Note: the PDK is modified. The flow below ran on IHP SG13G2 with a modified .lib file, in which the cells' delays, pin capacitances and power were randomly rescaled. The results are therefore not those of the original IHP SG13G2. The other PDK files (.lef, .gds, wire RC) are unchanged.

==> src/rtl/cache_refill_ctrl.sv <==
// Miss engine for the 4-way/128-set/64B-line data cache: victim write-back, line fetch, one-cycle fill.
// Latency: 18 cycles miss-to-fill for a clean victim, 35 for a dirty one, plus any memory stall cycles.
// Backpressure: miss_ready only in IDLE; request/write outputs held until ready; read beats cannot be stalled.
module cache_refill_ctrl #(
  parameter int NUM_WAYS = 4,
  parameter int BEATS    = 16,
  parameter int WAY_W    = $clog2(NUM_WAYS)
) (
  input  logic                  clk,
  input  logic                  rstn,
  input  logic                  miss_valid,
  output logic                  miss_ready,
  input  logic [31:0]           miss_addr,
  input  logic [31:0]           miss_pc,
  input  logic                  victim_dirty,
  input  logic [18:0]           victim_tag,
  input  logic [32*BEATS-1:0]   victim_line,
  output logic [WAY_W-1:0]      fill_way_hint,
  output logic                  mem_req_valid,
  input  logic                  mem_req_ready,
  output logic                  mem_req_write,
  output logic [31:0]           mem_req_addr,
  output logic [31:0]           mem_wdata,
  output logic                  mem_wvalid,
  input  logic                  mem_wready,
  input  logic [31:0]           mem_rdata,
  input  logic                  mem_rvalid,
  output logic                  fill_valid,
  output logic [6:0]            fill_index,
  output logic [18:0]           fill_tag,
  output logic [WAY_W-1:0]      fill_way,
  output logic [32*BEATS-1:0]   fill_line,
  output logic [31:0]           fill_pc
);

  localparam int BEAT_W = $clog2(BEATS);
  localparam logic [BEAT_W-1:0] LAST_BEAT = BEAT_W'(BEATS - 1);
  localparam logic [WAY_W-1:0]  LAST_WAY  = WAY_W'(NUM_WAYS - 1);

  typedef enum logic [2:0] {IDLE, WB_REQ, WB_DATA, RD_REQ, RD_DATA, FILL} state_t;

  state_t                state_q, state_d;
  logic [BEAT_W-1:0]     beat_q;
  logic [WAY_W-1:0]      victim_q;
  logic [WAY_W-1:0]      way_q;
  logic [25:0]           line_addr_q;   // miss_addr[31:6]: tag in [25:7], index in [6:0]
  logic [31:0]           pc_q;
  logic [18:0]           vtag_q;
  logic [32*BEATS-1:0]   vline_q;       // shifts right one beat per accepted write beat
  logic [32*BEATS-33:0]  line_q;        // first BEATS-1 read beats; the last one goes straight to fill_line

  logic unused_addr_bits;
  assign unused_addr_bits = ^miss_addr[5:0];

  logic accept, wbeat, rbeat, last_rbeat;
  assign accept     = (state_q == IDLE) && miss_valid;
  assign wbeat      = (state_q == WB_DATA) && mem_wready;
  assign rbeat      = (state_q == RD_DATA) && mem_rvalid;
  assign last_rbeat = rbeat && (beat_q == LAST_BEAT);

  assign fill_way_hint = victim_q;

  // State register
  always_ff @(posedge clk or negedge rstn) begin
    if (!rstn) state_q <= IDLE;
    else       state_q <= state_d;
  end

  // Next-state and handshake outputs; everything idles at zero except miss_ready
  always_comb begin
    state_d       = state_q;
    miss_ready    = 1'b0;
    mem_req_valid = 1'b0;
    mem_req_write = 1'b0;
    mem_req_addr  = '0;
    mem_wvalid    = 1'b0;
    mem_wdata     = '0;
    fill_valid    = 1'b0;
    case (state_q)
      IDLE: begin
        miss_ready = 1'b1;
        // The dirty flag is only needed for this one decision, made in the accept cycle
        if (miss_valid) state_d = victim_dirty ? WB_REQ : RD_REQ;
      end
      WB_REQ: begin
        mem_req_valid = 1'b1;
        mem_req_write = 1'b1;
        mem_req_addr  = {vtag_q, line_addr_q[6:0], 6'b0};
        if (mem_req_ready) state_d = WB_DATA;
      end
      WB_DATA: begin
        mem_wvalid = 1'b1;
        mem_wdata  = vline_q[31:0];
        if (mem_wready && (beat_q == LAST_BEAT)) state_d = RD_REQ;
      end
      RD_REQ: begin
        mem_req_valid = 1'b1;
        mem_req_addr  = {line_addr_q, 6'b0};
        if (mem_req_ready) state_d = RD_DATA;
      end
      RD_DATA: begin
        if (last_rbeat) state_d = FILL;
      end
      FILL: begin
        fill_valid = 1'b1;
        state_d    = IDLE;
      end
      default: state_d = IDLE;
    endcase
  end

  // Beat counter shared by write-back and read; wraps to 0 on the last beat of each
  always_ff @(posedge clk or negedge rstn) begin
    if (!rstn)              beat_q <= '0;
    else if (wbeat || rbeat) beat_q <= beat_q + 1'b1;
  end

  // Round-robin victim way, advanced only when a fill completes
  always_ff @(posedge clk or negedge rstn) begin
    if (!rstn)                victim_q <= '0;
    else if (state_q == FILL) victim_q <= (victim_q == LAST_WAY) ? '0 : victim_q + 1'b1;
  end

  // Capture the miss context at accept; victim data then drains one beat per write handshake
  always_ff @(posedge clk or negedge rstn) begin
    if (!rstn) begin
      line_addr_q <= '0;
      pc_q        <= '0;
      vtag_q      <= '0;
      way_q       <= '0;
      vline_q     <= '0;
    end else if (accept) begin
      line_addr_q <= miss_addr[31:6];
      pc_q        <= miss_pc;
      vtag_q      <= victim_tag;
      way_q       <= victim_q;
      vline_q     <= victim_line;
    end else if (wbeat) begin
      vline_q     <= {32'b0, vline_q[32*BEATS-1:32]};
    end
  end

  // Read assembly: beats enter at the top and shift down, so beat 0 ends in the low word
  always_ff @(posedge clk or negedge rstn) begin
    if (!rstn)      line_q <= '0;
    else if (rbeat) line_q <= {mem_rdata, line_q[32*BEATS-33:32]};
  end

  // Fill outputs load with the last beat and hold until the next fill
  always_ff @(posedge clk or negedge rstn) begin
    if (!rstn) begin
      fill_index <= '0;
      fill_tag   <= '0;
      fill_way   <= '0;
      fill_line  <= '0;
      fill_pc    <= '0;
    end else if (last_rbeat) begin
      fill_index <= line_addr_q[6:0];
      fill_tag   <= line_addr_q[25:7];
      fill_way   <= way_q;
      fill_line  <= {mem_rdata, line_q};
      fill_pc    <= pc_q;
    end
  end

endmodule

==> config.mk <==
export PLATFORM = ihp-sg13g2
export DESIGN_NAME = cache_refill_ctrl
export DESIGN_NICKNAME = d
export VERILOG_FILES = /design/src/rtl/cache_refill_ctrl.sv
export SDC_FILE = /design/constraint.sdc
export NUM_CORES = 2
export LEC_CHECK = 0
export BUFFER_PORTS_ARGS = -buffer_cell sg13g2_buf_2
export CAP_MARGIN = 30
export CORE_MARGIN = 20
export CORE_UTILIZATION = 50
export DETAILED_ROUTE_END_ITERATION = 10
export LIB_FILES = /design/modified/sg13g2_stdcell_typ_1p20V_25C.lib
export PLACE_DENSITY = 0.73
export SETUP_SLACK_MARGIN = 0.1
export SLEW_MARGIN = 20
export SYNTH_ARGS = -nofsm -noshare
export SYNTH_HDL_FRONTEND = slang
export SYNTH_SLANG_ARGS = --single-unit
==> constraint.sdc <==
create_clock -name clk -period 1.65 [get_ports clk]
set_clock_uncertainty 0.05 [all_clocks]
set_input_delay 0.0825 -clock clk [delete_from_list [all_inputs] [get_ports clk]]
set_output_delay 0.0825 -clock clk [all_outputs]
set_load 0.05 [all_outputs]
==> ihp-sg13g2_excerpts/config.mk <==
# From ihp-sg13g2/config.mk (excerpt)
# A value set with ?= is a default, which the design's own settings replace.
export DONT_USE_CELLS += \
sg13g2_lgcp_1 \
sg13g2_sighold \
sg13g2_slgcp_1 \
sg13g2_dfrbp_2
export IO_PLACER_V ?= Metal2
export IO_PLACER_H ?= Metal3
export MIN_ROUTING_LAYER    ?= Metal2
export MAX_ROUTING_LAYER    ?= Metal5
==> ihp-sg13g2_excerpts/tech.lef <==
# From ihp-sg13g2/lef/sg13g2_tech.lef (excerpt)
LAYER Metal1
  TYPE ROUTING ;
  DIRECTION HORIZONTAL ;
  PITCH 0.42 ;
  WIDTH 0.16 ;
END Metal1
LAYER Metal2
  TYPE ROUTING ;
  DIRECTION VERTICAL ;
  PITCH 0.48 ;
  WIDTH 0.20 ;
END Metal2
LAYER Metal3
  TYPE ROUTING ;
  DIRECTION HORIZONTAL ;
  PITCH 0.42 ;
  WIDTH 0.20 ;
END Metal3
LAYER Metal4
  TYPE ROUTING ;
  DIRECTION VERTICAL ;
  PITCH 0.48 ;
  WIDTH 0.20 ;
END Metal4
LAYER Metal5
  TYPE ROUTING ;
  DIRECTION HORIZONTAL ;
  PITCH 0.42 ;
  WIDTH 0.20 ;
END Metal5
# From ihp-sg13g2/lef/sg13g2_stdcell.lef (excerpt)
SITE CoreSite
  CLASS CORE ;
  SIZE 0.48 BY 3.78 ;
END CoreSite
==> ihp-sg13g2_excerpts/setRC.tcl <==
# From ihp-sg13g2/setRC.tcl (excerpt)
# kohm/um and pF/um, for estimates until the routed wires are extracted.
set_layer_rc -layer Metal2 -resistance 2.53519E-03 -capacitance 1.69121E-04
set_layer_rc -layer Metal3 -resistance 1.54329E-03 -capacitance 1.82832E-04
set_layer_rc -layer Metal4 -resistance 6.31424E-04 -capacitance 1.66454E-04
set_layer_rc -layer Metal5 -resistance 6.84051E-04 -capacitance 8.57431E-05
set_wire_rc -signal -resistance 2.07259E-03 -capacitance 1.73072E-04
set_wire_rc -clock -resistance 2.48603E-03 -capacitance 1.44812E-04
==> ihp-sg13g2_excerpts/modified/cells.lib <==
/* modified .lib: these are not the original PDK's values */
/* Excerpt of the modified library that the flow read. It holds, for a selection of cell families,
   the type with the most instances after synthesis. Some cells of the worst setup path after
   synthesis are included. Some of that path's arcs have their delay table, with only the index
   points near the path's slews and loads. The other tables are samples, cut to their first index
   points. Other cells, attributes and tables are omitted. */
/* /design/modified/sg13g2_stdcell_typ_1p20V_25C.lib (modified) */
library (sg13g2_stdcell_typ_1p20V_25C) {
  delay_model : table_lookup;
  capacitive_load_unit (1,pf);
  leakage_power_unit : "1pW";
  time_unit : "1ns";
  voltage_unit : "1V";
  nom_voltage : 1.2;
  power_lut_template (POWER_7x7ds1) {
    variable_1 : input_transition_time;
    variable_2 : total_output_net_capacitance;
  }
  lu_table_template (TIMING_DELAY_7x7ds1) {
    variable_1 : input_net_transition;
    variable_2 : total_output_net_capacitance;
  }
  power_lut_template (passive_POWER_7x1ds1) {
    variable_1 : input_transition_time;
  }
  cell (sg13g2_a21oi_1) {
    area : 9.072;
    cell_leakage_power : 277.034;
    pin (Y) {
      direction : "output";
      function : "!((A1*A2)+B1)";
      timing () {
        related_pin : "A1";
        timing_sense : negative_unate;
        timing_type : combinational;
        cell_rise (TIMING_DELAY_7x7ds1) {
          index_1 ("0.0186, 0.0966");
          index_2 ("0.001, 0.0234, 0.039");
          values ( \
            "0.0576995, 0.219805, 0.330545", \
            "0.0893568, 0.259729, 0.370991" \
          );
        }
      }
    }
    pin (A1) {
      direction : "input";
      capacitance : 0.00355643;
      rise_capacitance : 0.00352339;
      fall_capacitance : 0.00358947;
    }
    pin (A2) {
      direction : "input";
      capacitance : 0.0035984;
      rise_capacitance : 0.00365307;
      fall_capacitance : 0.00354373;
    }
    pin (B1) {
      direction : "input";
      capacitance : 0.00339638;
      rise_capacitance : 0.00347958;
      fall_capacitance : 0.00331319;
    }
  }
  cell (sg13g2_and2_1) {
    area : 9.072;
    cell_leakage_power : 211.919;
    pin (X) {
      direction : "output";
      function : "(A*B)";
      timing () {
        related_pin : "B";
        timing_sense : positive_unate;
        timing_type : combinational;
        cell_rise (TIMING_DELAY_7x7ds1) {
          index_1 ("0.3294, 0.6408, 1.263");
          index_2 ("0.001, 0.0234, 0.039");
          values ( \
            "0.177786, 0.262877, 0.313482", \
            "0.226078, 0.320144, 0.370207", \
            "0.289421, 0.398686, 0.450716" \
          );
        }
      }
    }
    pin (A) {
      direction : "input";
      capacitance : 0.00294937;
      rise_capacitance : 0.00295147;
      fall_capacitance : 0.00294726;
    }
    pin (B) {
      direction : "input";
      capacitance : 0.0029419;
      rise_capacitance : 0.00300382;
      fall_capacitance : 0.00287998;
    }
  }
  cell (sg13g2_buf_2) {
    area : 9.072;
    cell_leakage_power : 435.708;
    pin (X) {
      direction : "output";
      function : "A";
      internal_power () {
        related_pin : "A";
        rise_power (POWER_7x7ds1) {
          index_1 ("0.0186, 0.0966");
          index_2 ("0.001, 0.0468");
          values ( \
            "0.00660521, 0.00727552", \
            "0.00642519, 0.00692539" \
          );
        }
      }
    }
    pin (A) {
      direction : "input";
      capacitance : 0.00295976;
      rise_capacitance : 0.00300919;
      fall_capacitance : 0.00291034;
    }
  }
  cell (sg13g2_buf_4) {
    area : 14.5152;
    pin (X) {
      direction : "output";
      function : "A";
      timing () {
        related_pin : "A";
        timing_sense : positive_unate;
        timing_type : combinational;
        cell_rise (TIMING_DELAY_7x7ds1) {
          index_1 ("0.0186, 0.0966");
          index_2 ("0.001, 0.0936, 0.156");
          values ( \
            "0.0666109, 0.137684, 0.179064", \
            "0.105808, 0.177993, 0.219158" \
          );
        }
      }
    }
    pin (A) {
      direction : "input";
      capacitance : 0.00418343;
      rise_capacitance : 0.0043609;
      fall_capacitance : 0.00400597;
    }
  }
  cell (sg13g2_dfrbpq_1) {
    area : 48.9888;
    cell_leakage_power : 581.988;
    pin (Q) {
      direction : "output";
      function : "IQ";
      timing () {
        related_pin : "CLK";
        timing_sense : non_unate;
        timing_type : rising_edge;
        cell_fall (TIMING_DELAY_7x7ds1) {
          index_1 ("0.0186, 0.0966");
          index_2 ("0.001, 0.0234, 0.039");
          values ( \
            "0.171256, 0.232121, 0.270541", \
            "0.213002, 0.274007, 0.312579" \
          );
        }
      }
    }
    pin (CLK) {
      direction : "input";
      capacitance : 0.00332362;
      rise_capacitance : 0.00356322;
      fall_capacitance : 0.00304408;
      internal_power () {
        rise_power (passive_POWER_7x1ds1) {
          index_1 ("0.0186, 0.0966");
          values ( \
            "0.0130352, 0.0125794" \
          );
        }
      }
    }
    pin (D) {
      direction : "input";
      capacitance : 0.00170354;
      rise_capacitance : 0.00169144;
      fall_capacitance : 0.00171566;
    }
    pin (RESET_B) {
      direction : "input";
      capacitance : 0.00610399;
      rise_capacitance : 0.00611591;
      fall_capacitance : 0.00609406;
    }
    ff (IQ,IQN) {
      clear : "RESET_B'";
      clocked_on : "CLK";
      next_state : "D";
    }
  }
  cell (sg13g2_inv_1) {
    area : 5.4432;
    cell_leakage_power : 85.6844;
    pin (Y) {
      direction : "output";
      function : "!(A)";
      timing () {
        related_pin : "A";
        timing_sense : negative_unate;
        timing_type : combinational;
        cell_rise (TIMING_DELAY_7x7ds1) {
          index_1 ("0.0186, 0.0966");
          index_2 ("0.001, 0.0234, 0.039");
          values ( \
            "0.0300245, 0.123949, 0.18708", \
            "0.0581568, 0.185973, 0.251619" \
          );
        }
      }
    }
    pin (A) {
      direction : "input";
      capacitance : 0.00367034;
      rise_capacitance : 0.00373658;
      fall_capacitance : 0.00360411;
    }
  }
  cell (sg13g2_mux2_1) {
    area : 18.144;
    cell_leakage_power : 288.217;
    pin (X) {
      direction : "output";
      function : "(!S*A0)+(S*A1)";
      timing () {
        related_pin : "A0";
        timing_sense : positive_unate;
        timing_type : combinational;
        cell_fall (TIMING_DELAY_7x7ds1) {
          index_1 ("0.0186, 0.0966");
          index_2 ("0.001, 0.0234, 0.039");
          values ( \
            "0.0806639, 0.142441, 0.173547", \
            "0.10689, 0.169572, 0.200833" \
          );
        }
      }
      internal_power () {
        related_pin : "S";
        rise_power (POWER_7x7ds1) {
          index_1 ("0.0186, 0.0966");
          index_2 ("0.001, 0.0234");
          values ( \
            "0.00771525, 0.00803876", \
            "0.00763762, 0.00794472" \
          );
        }
      }
    }
    pin (A0) {
      direction : "input";
      capacitance : 0.00294738;
      rise_capacitance : 0.00299239;
      fall_capacitance : 0.00290236;
    }
    pin (A1) {
      direction : "input";
      capacitance : 0.00305769;
      rise_capacitance : 0.00310251;
      fall_capacitance : 0.00301286;
    }
    pin (S) {
      direction : "input";
      capacitance : 0.00535333;
      rise_capacitance : 0.00540239;
      fall_capacitance : 0.00530427;
    }
  }
  cell (sg13g2_nand2_1) {
    area : 7.2576;
    cell_leakage_power : 168.178;
    pin (Y) {
      direction : "output";
      function : "!(A*B)";
      timing () {
        related_pin : "A";
        timing_sense : negative_unate;
        timing_type : combinational;
        cell_rise (TIMING_DELAY_7x7ds1) {
          index_1 ("0.0186, 0.0966, 0.174");
          index_2 ("0.001, 0.0234, 0.039");
          values ( \
            "0.0347585, 0.132896, 0.199047", \
            "0.0668696, 0.198155, 0.266665", \
            "0.0828943, 0.249861, 0.326554" \
          );
        }
      }
    }
    pin (A) {
      direction : "input";
      capacitance : 0.00279935;
      rise_capacitance : 0.00283981;
      fall_capacitance : 0.00275889;
    }
    pin (B) {
      direction : "input";
      capacitance : 0.00288878;
      rise_capacitance : 0.00300315;
      fall_capacitance : 0.00277439;
    }
  }
  cell (sg13g2_nor2_1) {
    area : 7.2576;
    cell_leakage_power : 116.922;
    pin (Y) {
      direction : "output";
      function : "!(A+B)";
    }
    pin (A) {
      direction : "input";
      capacitance : 0.00258458;
      rise_capacitance : 0.00256035;
      fall_capacitance : 0.0026088;
    }
    pin (B) {
      direction : "input";
      capacitance : 0.0024812;
      rise_capacitance : 0.00254385;
      fall_capacitance : 0.00241854;
    }
  }
  cell (sg13g2_nor3_1) {
    area : 9.072;
    pin (Y) {
      direction : "output";
      function : "!(A+B+C)";
      timing () {
        related_pin : "B";
        timing_sense : negative_unate;
        timing_type : combinational;
        cell_rise (TIMING_DELAY_7x7ds1) {
          index_1 ("0.0186, 0.0966, 0.174");
          index_2 ("0.039, 0.0648");
          values ( \
            "0.329612, 0.512037", \
            "0.353181, 0.536188", \
            "0.3745, 0.557828" \
          );
        }
      }
    }
    pin (A) {
      direction : "input";
      capacitance : 0.00255933;
      rise_capacitance : 0.00252461;
      fall_capacitance : 0.00259405;
    }
    pin (B) {
      direction : "input";
      capacitance : 0.00256892;
      rise_capacitance : 0.00256075;
      fall_capacitance : 0.0025771;
    }
    pin (C) {
      direction : "input";
      capacitance : 0.00246395;
      rise_capacitance : 0.00252975;
      fall_capacitance : 0.00239814;
    }
  }
  cell (sg13g2_o21ai_1) {
    area : 9.072;
    cell_leakage_power : 173.497;
    pin (Y) {
      direction : "output";
      function : "!((A1+A2)*B1)";
      timing () {
        related_pin : "A1";
        timing_sense : negative_unate;
        timing_type : combinational;
        cell_rise (TIMING_DELAY_7x7ds1) {
          index_1 ("0.0186, 0.0966");
          index_2 ("0.001, 0.0234");
          values ( \
            "0.0594889, 0.199028", \
            "0.08486, 0.227868" \
          );
        }
      }
    }
    pin (A1) {
      direction : "input";
      capacitance : 0.0032704;
      rise_capacitance : 0.00336025;
      fall_capacitance : 0.00318055;
    }
    pin (A2) {
      direction : "input";
      capacitance : 0.00324038;
      rise_capacitance : 0.00342171;
      fall_capacitance : 0.00305905;
    }
    pin (B1) {
      direction : "input";
      capacitance : 0.00311334;
      rise_capacitance : 0.00320063;
      fall_capacitance : 0.00302605;
    }
  }
  cell (sg13g2_or3_1) {
    area : 12.7008;
    cell_leakage_power : 208.488;
    pin (X) {
      direction : "output";
      function : "(A+B+C)";
      timing () {
        related_pin : "A";
        timing_sense : positive_unate;
        timing_type : combinational;
        cell_rise (TIMING_DELAY_7x7ds1) {
          index_1 ("0.0186, 0.0966");
          index_2 ("0.001, 0.0234");
          values ( \
            "0.0897334, 0.183754", \
            "0.146564, 0.241133" \
          );
        }
      }
    }
    pin (A) {
      direction : "input";
      capacitance : 0.00236075;
      rise_capacitance : 0.00237038;
      fall_capacitance : 0.00235113;
    }
    pin (B) {
      direction : "input";
      capacitance : 0.00230014;
      rise_capacitance : 0.00233359;
      fall_capacitance : 0.0022667;
    }
    pin (C) {
      direction : "input";
      capacitance : 0.0021868;
      rise_capacitance : 0.00227444;
      fall_capacitance : 0.00209917;
    }
  }
  cell (sg13g2_tielo) {
    area : 7.2576;
    cell_leakage_power : 135.943;
    pin (L_LO) {
      direction : "output";
      function : "0";
    }
  }
  cell (sg13g2_xnor2_1) {
    area : 14.5152;
    cell_leakage_power : 311.627;
    pin (Y) {
      direction : "output";
      function : "!(A^B)";
      timing () {
        related_pin : "A";
        timing_sense : non_unate;
        timing_type : combinational;
        cell_rise (TIMING_DELAY_7x7ds1) {
          index_1 ("0.0186, 0.0966, 0.174");
          index_2 ("0.001, 0.0234");
          values ( \
            "0.0587478, 0.201328", \
            "0.0884928, 0.23607", \
            "0.106971, 0.266076" \
          );
        }
      }
    }
    pin (A) {
      direction : "input";
      capacitance : 0.00539692;
      rise_capacitance : 0.00542878;
      fall_capacitance : 0.00536506;
    }
    pin (B) {
      direction : "input";
      capacitance : 0.00488478;
      rise_capacitance : 0.00490523;
      fall_capacitance : 0.00486433;
    }
  }
}
The following results are with the modified .lib, not the original.
# Word level (Yosys, flattened, before mapping)
# Cells that the tools add are included.
# totals
register_bits	1652
inputBits	634
word_cells	55
# op_classes
addsub	2
n_eq_ne	12
n_mux	17
reduce_logical	10
# ops
operator	n
two-way mux 512 bit	2
one-hot mux 32 bit (2 select lines)	1
two-way mux 32 bit	1
two-way mux 3 bit	5
one-hot mux 3 bit (5 select lines)	1
!= test 2 bit, second input constant	4
== test 3 x 2 -> 1 bit, second input constant	2
== test 3 bit, second input constant	2
logical AND 1 bit	5
two-way mux 1 bit	5
AND reduction 5 bit	1
adder 4 x 1 -> 4 bit, second input constant	1
== test 4 bit, second input constant	1
two-way mux 2 bit	2
== test 3 x 1 -> 1 bit, second input constant	1
logical NOT 3 bit	1
adder 2 x 1 -> 2 bit, second input constant	1
== test 2 bit, second input constant	1
!= test 2 x 1 -> 1 bit, second input constant	1
nonzero test 2 bit	1
OR reduction 2 bit	1
logical OR 1 bit	1

# Depth between registers and ports, before layout
# logic_depth
ltp_word	5
mapped_depth	10
depth_no_buf	4

# Worst setup path after synthesis
# No wires, ideal clock.
# synth_timing
kind	register -> register
from	register state_q[0]
to	register vline_q[280]
arrival_ns	1.533
slack_ns	-0.066
stages_incl_launch_ff	10
path_cell_list	dfrbpq_1 buf_8 nor3_1 and2_1 buf_2 buf_8 buf_4 buf_8 mux2_1 mux2_1
# synth_between
elab_chain_cells	3
# synth_rtl
element	line_no	text
start, declared	42	state_t state_q, state_d;
start signal, assigned	66	else state_q <= state_d;
== test 3 x 2 -> 1 bit / logical NOT 3 bit (equally long branches)	57, 56	
logical AND 1 bit (on tied branches)	57, 56	
nonzero test 2 bit (no line) / two-way mux 512 bit (equally long branches)	-	
end signal, assigned	137	vline_q <= victim_line;
end signal, assigned	139	vline_q <= {32'b0, vline_q[32*BEATS-1:32]};
end, declared	49	logic [32*BEATS-1:0] vline_q;
# Parallel ways exist; a longest one is shown, timed or not.
# A chain may end at the register's enable or synchronous reset.

# Worst setup path after layout
# layout_timing
from	register state_q[1]
to	output mem_wdata[30]
# layout_between
elab_chain_cells	2
# layout_rtl
element	line_no	text
== test 3 x 2 -> 1 bit	79	case (state_q)
two-way mux 32 bit	79	
end, declared	23	output logic [31:0] mem_wdata,
# Every way passes these cells.

# Use of the excerpt's cells after synthesis
# synth_cells_by_type
cell	n	total_area_um2
mux2_1	2092	37957.2
dfrbpq_1	1652	80929.5
buf_2	103	934.4
nor2_1	67	486.3
a21oi_1	52	471.7
nand2_1	42	304.8
buf_4	40	580.6
and2_1	40	362.9
xnor2_1	4	58.1
inv_1	4	21.8
nor3_1	2	18.1
o21ai_1	2	18.1
or3_1	1	12.7
tielo	1	7.3
other types (12)	148	2206.3
all cells	4250	124369.9

# Worst setup path after synthesis, arc by arc
# No wires, ideal clock.
# synth_path_start
kind	register -> register
launch_clk_at_ns	0.0000
# synth_path_arcs
cell	pins	edges	input_transition_ns	load_cap_pF	arc_delay_ns
dfrbpq_1	CLK -> Q	rise -> fall	0.0000	0.0095	0.1844
buf_8	A -> X	fall -> fall	0.0432	0.0351	0.0816
nor3_1	B -> Y	fall -> rise	0.0276	0.0530	0.4314
and2_1	B -> X	rise -> rise	0.5509	0.0030	0.2203
buf_2	A -> X	rise -> rise	0.0473	0.0189	0.0915
buf_8	A -> X	rise -> rise	0.0476	0.0281	0.0758
buf_4	A -> X	rise -> rise	0.0270	0.0787	0.1306
buf_8	A -> X	rise -> rise	0.0874	0.0540	0.1036
mux2_1	S -> X	rise -> fall	0.0401	0.0029	0.1273
mux2_1	A0 -> X	fall -> fall	0.0291	0.0017	0.0862
# synth_capture
arrival_ns	1.5328
required_time_ns	1.4667
slack_ns	-0.0661

The following results are with the modified .lib, not the original.
==> impl_results.md <==
* CP Capture Type: output pin
* P&R area growth vs syn at 39.31%
* CTS tree: done
* Worst Reg-to-Reg Cells at 11
* Pleak at 14110 nW
* VDD IR max at around 17000 uV
* I/O Pins at between 1000 and 1500
* Final worst slack at -39.22 ps
* Post-DP HPWL at between 200000 and 250000 um
* Routed Antenna Nets at 0
* Failing checks: fanout limit, setup timing
* Synth warn at 1
* Rel. slew slack at around 88%
* Area taken by multi-input logic gates at between 40000 and 50000 sq um
* Top Usage Layer GRT: Metal2
* Most used DFF post-synth: dfrbpq_1
* Placer Congestion at 0.6225
* Tap cells at 0
* Final number of setup-violating endpoints at 23
* Setup TNS at -449.1 ps
* Synth top area cells: dfrbpq_1, mux2_1, buf_8, buf_2, buf_4
* Metal2 Use GR at 32.47%
* Die area at a little under 300000 sq um
* RR Startpoint: state_q[0]$_DFFE_PN0P_
* Skew-Pair Late Insertion Delay at between 400 and 500 ps
* Hold Vio Cnt, Final at 0
* # rows at 131
* Area of the mapped netlist at 124400 sq um
* Max-fanout violation count at 1
* R2R Setup Slk at -30 ps
* Seq/Total Area, Yosys at 65.07%
* Vias/cell at roughly 6.7
* Worst-Margin Slew at approximately 290 ps
* Worst-path clk slew at ~20 ps
* Number of global-route vias before repair at between 40000 and 50000
* WP data required at around 1500 ps
* Reg area at ~80000 sq um
* Outcome: complete, but fails checks
* CP startpoint kind: register
* Most instantiated cells after synthesis: mux2_1, dfrbpq_1, buf_2
* Critical Path Start: state_q[1]$_DFFE_PN0P_
* Worst-path maximum fanout at 5
* Reg2reg end: fill_line[147]$_DFFE_PN0P_
* Initial antenna violation count at 5
* Hold Crit Class: in2reg
* Fraction of layout cells with a size suffix above 1 at a little under a third
* DR pass1 iterations at 5
* Mapped Cells at roughly 4300
* #FFs+latches synth at 1652
* Core area at approximately 250000 sq um
* Minimum clock period at between 1500 and 2000 ps
* Mean Syn Cell Area at between 20 and 30 sq um
* Clk sinks at ~1700
* PortBufs at 1264
* Max Cap Viol at 0
* Final wirelength at roughly 340000 um
* Drt initial violations at about 3600
* Metal4 GRT Util at less than 1%
* Largest net degree at the start of global routing at 17
* Root Buffer: buf_16
* Post-synth cell types at 26
* DRC violations left at 0
* Die height at about 540 um
* DIE WIDTH at around 540 um
* Grt ovf at 0
* Area share of the largest cell type after synthesis at approximately two thirds
* Grt Metal3 use at between 20% and 30%
* Gr usage total at 14.03%
* PD cells at 818.3 nW/um^2
* CTS Buf Count at 256
* RSZ-0062 raised after global routing: yes
* WS Path Type: reg2out
* DR vias at ~48000
* Largest area contributor in the netlist: dfrbpq_1
* H-tree levels at 5
* Starting density of the core at 50.41%
* CP Capture Point: mem_wdata[30]
* Fin nets at between 7000 and 8000
* Arr. time, crit path at roughly 1600 ps
* Wire per inst at slightly below 50 um
* Max Slew Vio Count at 0
* Fmax at slightly below 600 MHz
* First-pass GRT wire length at around 450000 um
* Count leader, synth: mux2_1
* Period utilisation layout at 102.4%
* Clock buffer depth at 4
* Pre-CTS setup slack at -85.55 ps
* Fillers at 8778
## cell usage in the layout (no fill, tap or decap), drive strengths merged, types with 5 or more instances in the layout
cell,instances
buf,2459
mux2,2092
dfrbpq,1652
dlygate4sd3,689
nor2,68
a21oi,53
nand2,42
and2,40
tielo,6
inv,5
## what timing repair did
item,4_1_cts,5_1_grt
hold buffers,685,4
setup buffers,33,96
setup endpoints to repair,855,1474
hold endpoints to repair,671,4
gates cloned,0,0
pin swaps,15,22
gates resized for setup,409,601
## routing by layer
layer / vias up / routed length (um)
Metal5: - / 1351
Metal4: 63 / 18790
Metal3: 1922 / 153800
Metal2: 23440 / 170200
Metal1: 22390 / -
## critical path: stages, from the launching register on
cell and delay, ps:
dfrbpq_2 220, buf_8 80, inv_8 40, nor3_2 190
buf_8 150, buf_1 110, buf_8 80, and2_1 140
buf_8 110
## cells by family (layout without fill, tap and decap cells)
logic type / Yosys count / in the layout / synth area share, %
and+or+nand+nor: 167 / 167 / 1.080
buffers and inverters: 277 / 3153 / 2.848
other: 1 / 7 / 0.005835
AOI/OAI and AO/OA: 55 / 55 / 0.4056
xor gates and xnor gates: 6 / 6 / 0.07003
muxes: 2092 / 2092 / 30.52
DFF: 1652 / 1652 / 65.07
## area by class of cell
cell class	instances	share of cell area (%)
diodes	1	0.003142
clock buffers	271	7.095
clock inverters	1	0.006283
inverters	4	0.03351
multi-input cells	2320	23.25
flip-flops and latches	1652	46.71
tie cells	6	0.02513
repair buffers	2877	22.88
## worst min path at each step
stage                     cells after the start                  endpoint             start
after global routing                          3      pc_q[14]$_DFFE_PN0P_       miss_pc[14]
final                                         3      pc_q[27]$_DFFE_PN0P_       miss_pc[27]
after detailed placement                      3  vline_q[497]$_DFFE_PN0P_  victim_line[497]
after floorplan                               0     beat_q[0]$_DFFE_PN0P_              rstn
after global placement                        3  vline_q[505]$_DFFE_PN0P_  victim_line[505]
after CTS                                     3    vtag_q[11]$_DFFE_PN0P_    victim_tag[11]
## stage by stage
stage               instance area, sq um  power, mW  hold slack (ps)  std cells  util [%]
floorplan                         124400      97.81            135.3       4255         -
global placement                  139900      104.1            194.6       6039     56.71
detailed placement                139900      104.7            199.1       6042     56.72
CTS                               166200      136.8           0.1291       7031     67.36
global route                      173300      145.3          -0.6631       7131     70.23
finish                            173300      141.8            137.7       7132     70.23
## report_power, final
part	internal [mW]	switching [mW]	total [mW]
clock	16.3	13.7	30.0
combinational	16.0	13.0	29.0
sequential	78.4	4.45	82.8
## flip-flops by register name, indices dropped and copies added (netlist names)
signal,flops
fill_line,512
vline_q,512
line_q,480
fill_pc,32
pc_q,32
line_addr_q,26
fill_tag,19
vtag_q,19
fill_index,7
beat_q,4
state_q,3
fill_way,2
fill_way_hint,2
way_q,2
(Power assumes the default switching activity.)
